==> src/rtl/reg_pipe_pkg.sv <==
// reg_pipe_pkg: shared helpers for the reg_pipe register pipeline.
//   clog2_p1(n)         : bits needed to hold a count in the range 0..n
//   params_ok(w, d)     : elaboration-time sanity check of WIDTH / DEPTH
package reg_pipe_pkg;

    function automatic int clog2_p1(input int n);
        return $clog2(n + 1);
    endfunction

    function automatic bit params_ok(input int width, input int depth);
        return (width >= 1) && (depth >= 1);
    endfunction

endpackage

==> src/rtl/reg_pipe_stage.sv <==
// reg_pipe_stage: one pipeline slice holding a valid bit and a data word.
//   clk, rst  : clock, synchronous active-high reset (v=0, d=RST_VAL)
//   flush     : clears v, leaves d untouched
//   load      : capture d_in and mark the slice valid
//   clr_v     : slice contents moved on; drop valid unless reloaded
//   d_in      : incoming data word
//   v_q, d_q  : registered valid and data
module reg_pipe_stage #(
    parameter int                WIDTH   = 8,
    parameter logic [WIDTH-1:0]  RST_VAL = '0
) (
    input  logic             clk,
    input  logic             rst,
    input  logic             flush,
    input  logic             load,
    input  logic             clr_v,
    input  logic [WIDTH-1:0] d_in,
    output logic             v_q,
    output logic [WIDTH-1:0] d_q
);

    always_ff @(posedge clk) begin
        if (rst) begin
            v_q <= 1'b0;
        end else if (flush) begin
            v_q <= 1'b0;
        end else if (load) begin
            v_q <= 1'b1;
        end else if (clr_v) begin
            v_q <= 1'b0;
        end
    end

    // Data only moves on a real transfer, so an empty slice never
    // captures garbage and a flush leaves the last word in place.
    always_ff @(posedge clk) begin
        if (rst) begin
            d_q <= RST_VAL;
        end else if (load && !flush) begin
            d_q <= d_in;
        end
    end

endmodule

==> src/rtl/reg_pipe.sv <==
// reg_pipe: WIDTH-bit, DEPTH-stage register pipeline with valid/ready flow
// control, bubble collapse, synchronous flush and an occupancy counter.
//   clk, rst            : clock, synchronous active-high reset
//   flush               : clear all stage valids on the next edge
//   in_valid/in_ready   : upstream handshake, in_data captured into stage 0
//   out_valid/out_ready : downstream handshake, out_data = last stage register
//   occupancy           : number of valid stages, 0..DEPTH
module reg_pipe
    import reg_pipe_pkg::*;
#(
    parameter int               WIDTH   = 8,
    parameter int               DEPTH   = 4,
    parameter logic [WIDTH-1:0] RST_VAL = '0,
    localparam int              OCC_W   = clog2_p1(DEPTH)
) (
    input  logic             clk,
    input  logic             rst,
    input  logic             flush,
    input  logic             in_valid,
    output logic             in_ready,
    input  logic [WIDTH-1:0] in_data,
    output logic             out_valid,
    input  logic             out_ready,
    output logic [WIDTH-1:0] out_data,
    output logic [OCC_W-1:0] occupancy
);

    if (!params_ok(WIDTH, DEPTH)) begin : g_param_check
        $error("reg_pipe: WIDTH and DEPTH must both be >= 1");
    end

    logic [DEPTH-1:0] v;
    logic [DEPTH-1:0] adv;
    logic [DEPTH-1:0] load;
    logic [WIDTH-1:0] d [DEPTH];
    logic             in_hs;
    logic             out_hs;

    // Advance chain runs from the output back to the input: a stage moves
    // when the one in front is empty or is itself moving, which is what
    // collapses bubbles. This makes in_ready combinational from out_ready.
    always_comb begin
        adv            = '0;
        adv[DEPTH-1]   = v[DEPTH-1] & out_ready;
        for (int i = DEPTH - 2; i >= 0; i--) begin
            adv[i] = v[i] & (~v[i+1] | adv[i+1]);
        end
    end

    assign in_ready  = ~flush & (~v[0] | adv[0]);
    assign in_hs     = in_valid & in_ready;
    assign out_hs    = v[DEPTH-1] & out_ready;

    // Stage i+1 loads exactly when stage i advances into it.
    always_comb begin
        load    = '0;
        load[0] = in_hs;
        for (int i = 1; i < DEPTH; i++) begin
            load[i] = adv[i-1];
        end
    end

    for (genvar i = 0; i < DEPTH; i++) begin : g_stage
        logic [WIDTH-1:0] d_in;

        if (i == 0) begin : g_head
            assign d_in = in_data;
        end else begin : g_body
            assign d_in = d[i-1];
        end

        reg_pipe_stage #(
            .WIDTH   (WIDTH),
            .RST_VAL (RST_VAL)
        ) u_stage (
            .clk   (clk),
            .rst   (rst),
            .flush (flush),
            .load  (load[i]),
            .clr_v (adv[i]),
            .d_in  (d_in),
            .v_q   (v[i]),
            .d_q   (d[i])
        );
    end

    assign out_valid = v[DEPTH-1];
    assign out_data  = d[DEPTH-1];

    always_ff @(posedge clk) begin
        if (rst || flush) begin
            occupancy <= '0;
        end else if (in_hs && !out_hs) begin
            occupancy <= occupancy + 1'b1;
        end else if (!in_hs && out_hs) begin
            occupancy <= occupancy - 1'b1;
        end
    end

endmodule

==> config.mk <==
export PLATFORM = asap7
export DESIGN_NAME = reg_pipe
export DESIGN_NICKNAME = d
export VERILOG_FILES = /design/src/rtl/reg_pipe_pkg.sv /design/src/rtl/reg_pipe_stage.sv /design/src/rtl/reg_pipe.sv
export SDC_FILE = /design/constraint.sdc
export NUM_CORES = 1
export LEC_CHECK = 0
export ABC_AREA = 1
export BUFFER_PORTS_ARGS = -buffer_cell BUFx2_ASAP7_75t_R
export CAP_MARGIN = 0
export CORE_MARGIN = 0.75
export CORE_UTILIZATION = 35
export CORNER = BC
export CTS_CLUSTER_SIZE = 16
export DETAILED_ROUTE_END_ITERATION = 16
export GPL_ROUTABILITY_DRIVEN = 0
export PLACE_DENSITY = 0.52
export SYNTH_ARGS = -nofsm -noshare
export SYNTH_HDL_FRONTEND = slang
export SYNTH_HIERARCHICAL = 1
export SYNTH_MINIMUM_KEEP_SIZE = 0
export SYNTH_SLANG_ARGS = --single-unit
==> constraint.sdc <==
# times in ps, capacitances in fF
create_clock -name clk -period 260 [get_ports clk]
set_input_delay 39 -clock clk [delete_from_list [all_inputs] [get_ports clk]]
set_output_delay 39 -clock clk [all_outputs]
set_load 1 [all_outputs]
# --- After elaboration in Yosys (flattened, before gate mapping) ---
# Index checks and enable logic that the tools add are counted.
op_classes:
  add_sub_neg: 2
  muxes: 10
  bitwise_logic: 15
  n_reduce_logical: 16
op_table:
  columns: ["cell", "n"]
  rows:
  - ["$reduce_bool A2 Y1", 5]
  - ["$mux W1", 8]
  - ["$and A1 B1 Y1", 6]
  - ["$logic_and A1 B1 Y1", 6]
  - ["$mux W3", 2]
  - ["$not A1 Y1", 5]
  - ["$or A1 B1 Y1", 4]
  - ["$add A3 B1 Y3 const B", 1]
  - ["$logic_not A1 Y1", 3]
  - ["$sub A3 B1 Y3 const B", 1]
  - ["$reduce_or A2 Y1", 1]
  - ["$logic_or A1 B1 Y1", 1]
totals:
  ff_bits: 39
  in_bits: 13
  out_inout_bits: 13
  wordCells: 52

# --- Logic depth before layout (Yosys ltp) ---
logic_depth:
  depth_word: 14
  ltp_mapped: 12

# --- Cells and area by module ---
# Netlist, hierarchy kept.
modules_own_cells:
  columns: ["module", "n_inst", "cells_each", "area_each_um2", "seq_area_each_um2"]
  rows:
  - ["reg_pipe_stage", 4, 51, 7.203, 2.624]
  - ["reg_pipe", 1, 43, 4.884, 0.875]

# --- Worst setup path after synthesis ---
# No wires, ideal clock.
synth_path:
  kind: "register -> register"
  start: "register g_stage[2].u_stage.v_q"
  end: "register occupancy[2]"
  setup_time_ps: 15.4
  arrival_time_ps: 197.1
  required_ps: 244.6
  path_slack_ps: 47.5
  path_stages_with_launch: 13
  synth_period_minus_slack_ps: 212.5
  cell_sequence: "DFFHQNx1 INVx1 NAND3x2 NOR2x2 AOI21x1 NAND2x2 NOR2x2 FAx1 INVx1 NAND2x1 NAND2x1 AND2x2 NOR2x1"
synth_between:
  elab_chain_cells: 11
  word_cells_on_any_way: 14
  cone_classes: "mux: 1; bitwise: 9; reduce/logical: 4"
synth_lines:
  columns: ["item", "line_no", "rtl"]
  rows:
  - ["from (decl)", "reg_pipe_stage.sv:18", "output logic v_q,"]
  - ["from (signal assigned)", "reg_pipe_stage.sv:24", "v_q <= 1'b0;"]
  - ["from (signal assigned)", "reg_pipe_stage.sv:26", "v_q <= 1'b0;"]
  - ["from (signal assigned)", "reg_pipe_stage.sv:28", "v_q <= 1'b1;"]
  - ["$and A1 B1 Y1 or $not A1 Y1 (tied branches)", "reg_pipe.sv:46", "adv[i] = v[i] & (~v[i+1] | adv[i+1]);"]
  - ["$or A1 B1 Y1 (*)", "reg_pipe.sv:46", null]
  - ["$and A1 B1 Y1 (*)", "reg_pipe.sv:46", null]
  - ["$or A1 B1 Y1 (*)", "reg_pipe.sv:46", null]
  - ["$and A1 B1 Y1 (*)", "reg_pipe.sv:46", null]
  - ["$or A1 B1 Y1 (*)", "reg_pipe.sv:50", "assign in_ready = ~flush & (~v[0] | adv[0]);"]
  - ["$and A1 B1 Y1 (*)", "reg_pipe.sv:50", null]
  - ["via in_ready", "reg_pipe.sv:20", "output logic in_ready,"]
  - ["$and A1 B1 Y1 (*)", "reg_pipe.sv:51", "assign in_hs = in_valid & in_ready;"]
  - ["$logic_not A1 Y1", "reg_pipe.sv:95", "end else if (!in_hs && out_hs) begin"]
  - ["$logic_and A1 B1 Y1", "reg_pipe.sv:95", null]
  - ["$reduce_bool A2 Y1 (no line)", null, null]
  - ["to (signal assigned)", "reg_pipe.sv:94", "occupancy <= occupancy + 1'b1;"]
  - ["to (signal assigned)", "reg_pipe.sv:96", "occupancy <= occupancy - 1'b1;"]
  - ["to (decl)", "reg_pipe.sv:25", "output logic [OCC_W-1:0] occupancy"]
# The timed path passes the listed nets; every way through them passes the cells marked *.
# A chain may end at the register's enable or synchronous reset.

# --- Worst setup path in the final report ---
layout_path:
  start: "register g_stage[2].u_stage.v_q"
  end: "register occupancy[2]"
layout_between:
  elab_chain_cells: 11
  word_cells_on_any_way: 14
  cone_classes: "mux: 1; bitwise: 9; reduce/logical: 4"
layout_lines:
  columns: ["item", "line_no"]
  rows:
  - ["$and A1 B1 Y1 or $not A1 Y1 (tied branches)", "reg_pipe.sv:46"]
  - ["$or A1 B1 Y1 (*)", "reg_pipe.sv:46"]
  - ["$and A1 B1 Y1 (*)", "reg_pipe.sv:46"]
  - ["$or A1 B1 Y1 (*)", "reg_pipe.sv:46"]
  - ["$and A1 B1 Y1 (*)", "reg_pipe.sv:46"]
  - ["$or A1 B1 Y1 (*)", "reg_pipe.sv:50"]
  - ["$and A1 B1 Y1 (*)", "reg_pipe.sv:50"]
  - ["$and A1 B1 Y1 (*)", "reg_pipe.sv:51"]
  - ["$logic_not A1 Y1", "reg_pipe.sv:95"]
  - ["$logic_and A1 B1 Y1", "reg_pipe.sv:95"]
  - ["$reduce_bool A2 Y1 (no line)", null]
# Mark *: on every way between the ends. The rest lies on a longest branch, timed or not.

==> impl_metrics.env <==
export IMPL_outcome="completed"
export IMPL_grt_pass1_vias=1899
export IMPL_cts_resized=0
export IMPL_ant_nets=0
export IMPL_setup_violations=0
export IMPL_finalCritPeriodShare=0.829
export IMPL_ios=26
export IMPL_clk_latency_ps=40
export IMPL_drv_cap=0
export IMPL_avgSynthCellArea_um2=0.136
export IMPL_clk_root_buffer_cell="BUFx2"
export IMPL_cp_data_required_time_ps=294
export IMPL_final_hold_viol_count=0
export IMPL_drt_pass1_iterations=3
export IMPL_cts_buffers=5
export IMPL_dp_hpwl_um=336
export IMPL_rows=36
export IMPL_route_detailed_drc=0
export IMPL_cp_top_family="simple AND/OR/NAND/NOR gates"
export IMPL_syn_inst=247
export IMPL_worst_pin_slew_ps=111
export IMPL_dr_total_vias=1861
export IMPL_cts_htree_levels=2
export IMPL_skew_ps=3.63
export IMPL_cts_hold_buf=0
export IMPL_rsz0062_at_grt="false"
export IMPL_chipWidth_um=11.3
export IMPL_crit_fanout=3
export IMPL_drt_vias_per_instance=5.41
export IMPL_n_fill_cell=478
export IMPL_dr_wl_m3_um=214
export IMPL_seq_area_frac_synth=0.338
export IMPL_clock_sinks=39
export IMPL_worstSetupStartpointType="flip-flop"
export IMPL_leakagePower_uw=0.0215
export IMPL_synth_top_area_frac=0.338
export IMPL_clockBufferDepth=2
export IMPL_fin_nets=285
export IMPL_grt_start_max_net_pins=43
export IMPL_synth_warnings=36
export IMPL_synth_area_top_cells="DFFHQNx1, NAND3x1, OAI21x1, AOI21x1, INVx1"
export IMPL_area_growth_pct=9.30
export IMPL_maxSlewHeadroom=0.654
export IMPL_cts_setup_buffers=0
export IMPL_coreArea_um2=95.0
export IMPL_cp_slowest_stage_delay_ps=43
export IMPL_cts_tree="done"
export IMPL_ir_worst_vdd_uv=2980
export IMPL_antenna_cells=0
export IMPL_grt_pass1_wl_um=803
export IMPL_p_per_area_nw_per_um2=11600
export IMPL_final_max_slew_viol_count=0
export IMPL_wl_per_cell_um=1.28
export IMPL_gr_usage_all_layers=0.0481
export IMPL_die_area_um2=128
export IMPL_min_period_ps=215
export IMPL_arrival_ps=249
export IMPL_dr_first_iter_drc_count=29
export IMPL_worst_path_buf_inv=2
export IMPL_synth_area_um2=33.7
export IMPL_synth_top_area_cell="DFFHQNx1"
export IMPL_wl_um=440
export IMPL_crit_path_end_kind="flip-flop"
export IMPL_multiInputGateArea_um2=17.1
export IMPL_path_cells="INVx1 > NAND3x2 > NOR2x2 > AOI21x1 > NAND2x2 > NOR2x2 > FAx1 > INVx1 > NAND2x1 > NAND2x1 > AND2x2 > NOR2x1"
export IMPL_max_freq_mhz=4640
export IMPL_crit_slowest_cell="DFFHQNx1"
export IMPL_wl_m4_um=24
export IMPL_min_path_type="in -> reg"
export IMPL_die_h_um=11.3
export IMPL_final_cell_area_um2=36.8
export IMPL_io_buffers=25
export IMPL_initial_core_util=0.355
export IMPL_dpl_cell_area_um2=36.0
export IMPL_grt_ovfl_total=0
export IMPL_synth_nets=261
export IMPL_synth_distinct_cells=19
export IMPL_clk_pin_slew_ps=28
export IMPL_regArea_um2=11.4
export IMPL_fin_setup_tns_ps=0
export IMPL_ys_ff_latch=39
export IMPL_path_class="reg -> reg"
export IMPL_wl_m2_um=188
export IMPL_layout_drive_gt1_share=0.217
[routing by layer]
layer	vias to the layer above	share of wire	track usage
M1	820	-	-
M2	981	0.43	0.0992
M3	47	0.49	0.101
M4	13	0.055	0.0193
M5	0	0.027	0.0150
M6	0	0	0
M7	-	0	0
[final timing paths]
| path | startpoint | endpoint | slack [ps] | depth (start not counted) |
|---|---|---|---|---|
| setup / recovery | g_stage[2].u_stage/v_q$_SDFFE_PP0P_ | occupancy[2]$_SDFFE_PP0P_ | 45 | 12 |
| hold / removal | in_data[3] | g_stage[0].u_stage/d_q[3]$_SDFFE_PP0P_ | 15 | 3 |
| setup reg to reg | g_stage[2].u_stage/v_q$_SDFFE_PP0P_ | occupancy[2]$_SDFFE_PP0P_ | 45 | 12 |
| hold reg to reg | g_stage[3].u_stage/d_q[1]$_SDFFE_PP0P_ | g_stage[3].u_stage/d_q[1]$_SDFFE_PP0P_ | 44 | 3 |
[per-stage QoR]
stage,utilization,cells,setup WS (ps),hold slack (ps),total power (uW)
after floorplan,-,247,47.5,43.3,290
after global placement,0.379,336,41.2,43.4,295
after detailed placement,0.379,336,39.5,43.6,295
after CTS,0.388,344,43.6,13.3,432
after global routing,0.388,344,31.3,11.5,442
final,0.388,344,44.5,14.6,427
[power breakdown]
part	internal (uW)	switching (uW)	leakage (uW)	total, uW
Sequential	228	1.40	0.00643	230
Clock	63.5	78.9	0.000582	142
Combinational	15.4	39.8	0.0145	55.3
[Yosys cell counts]
library cell / n
INVx1: 51
OAI21x1: 41
DFFHQNx1: 39
AOI21x1: 33
NAND3x1: 33
NOR2x1: 12
INVx4: 9
NOR2x2: 5
AND2x2: 4
BUFx12f: 4
BUFx4f: 4
BUFx6f: 4
NAND2x1: 2
FAx1: 1
INVx2: 1
NAND2x2: 1
NAND3x2: 1
OA21x2: 1
XOR2x1: 1
[cell type report]
cell class / count / area share
multi-input cells: 135 / 0.466
flip-flops and latches: 39 / 0.309
inverters: 61 / 0.0835
repair buffers: 29 / 0.0637
well taps: 72 / 0.0570
clock buffers: 7 / 0.0194
clock inverters: 1 / 0.00198
[tightest hold or removal path: stages]
cell     delay (ps)
BUFx2            11
NAND3x1          10
AOI21x1           7
[logic make-up after synthesis]
kind of cell | after synthesis | share of synthesized area
flops | 39 | 0.338
compound gates | 75 | 0.259
simple gates | 58 | 0.238
fa+ha+maj | 1 | 0.00606
buf+inv | 73 | 0.154
xor+xnor | 1 | 0.00519
[registers in the layout, indices dropped and copies added, names as in the netlist]
signal,cells
occupancy,3
g_stage.u_stage/d_q,32
g_stage.u_stage/v_q,4
[cells in the final DEF, fill, tap and decap left out, drive strengths merged]
master | netlist | routed
OA21 | 1 | 1
DFFHQN | 39 | 39
INV | 61 | 62
NAND2 | 3 | 3
OAI21 | 41 | 41
NOR2 | 17 | 17
AND2 | 4 | 4
NAND3 | 34 | 34
BUF | 12 | 36
XOR2 | 1 | 1
AOI21 | 33 | 33
FA | 1 | 1
(Power assumes the default switching activity.)
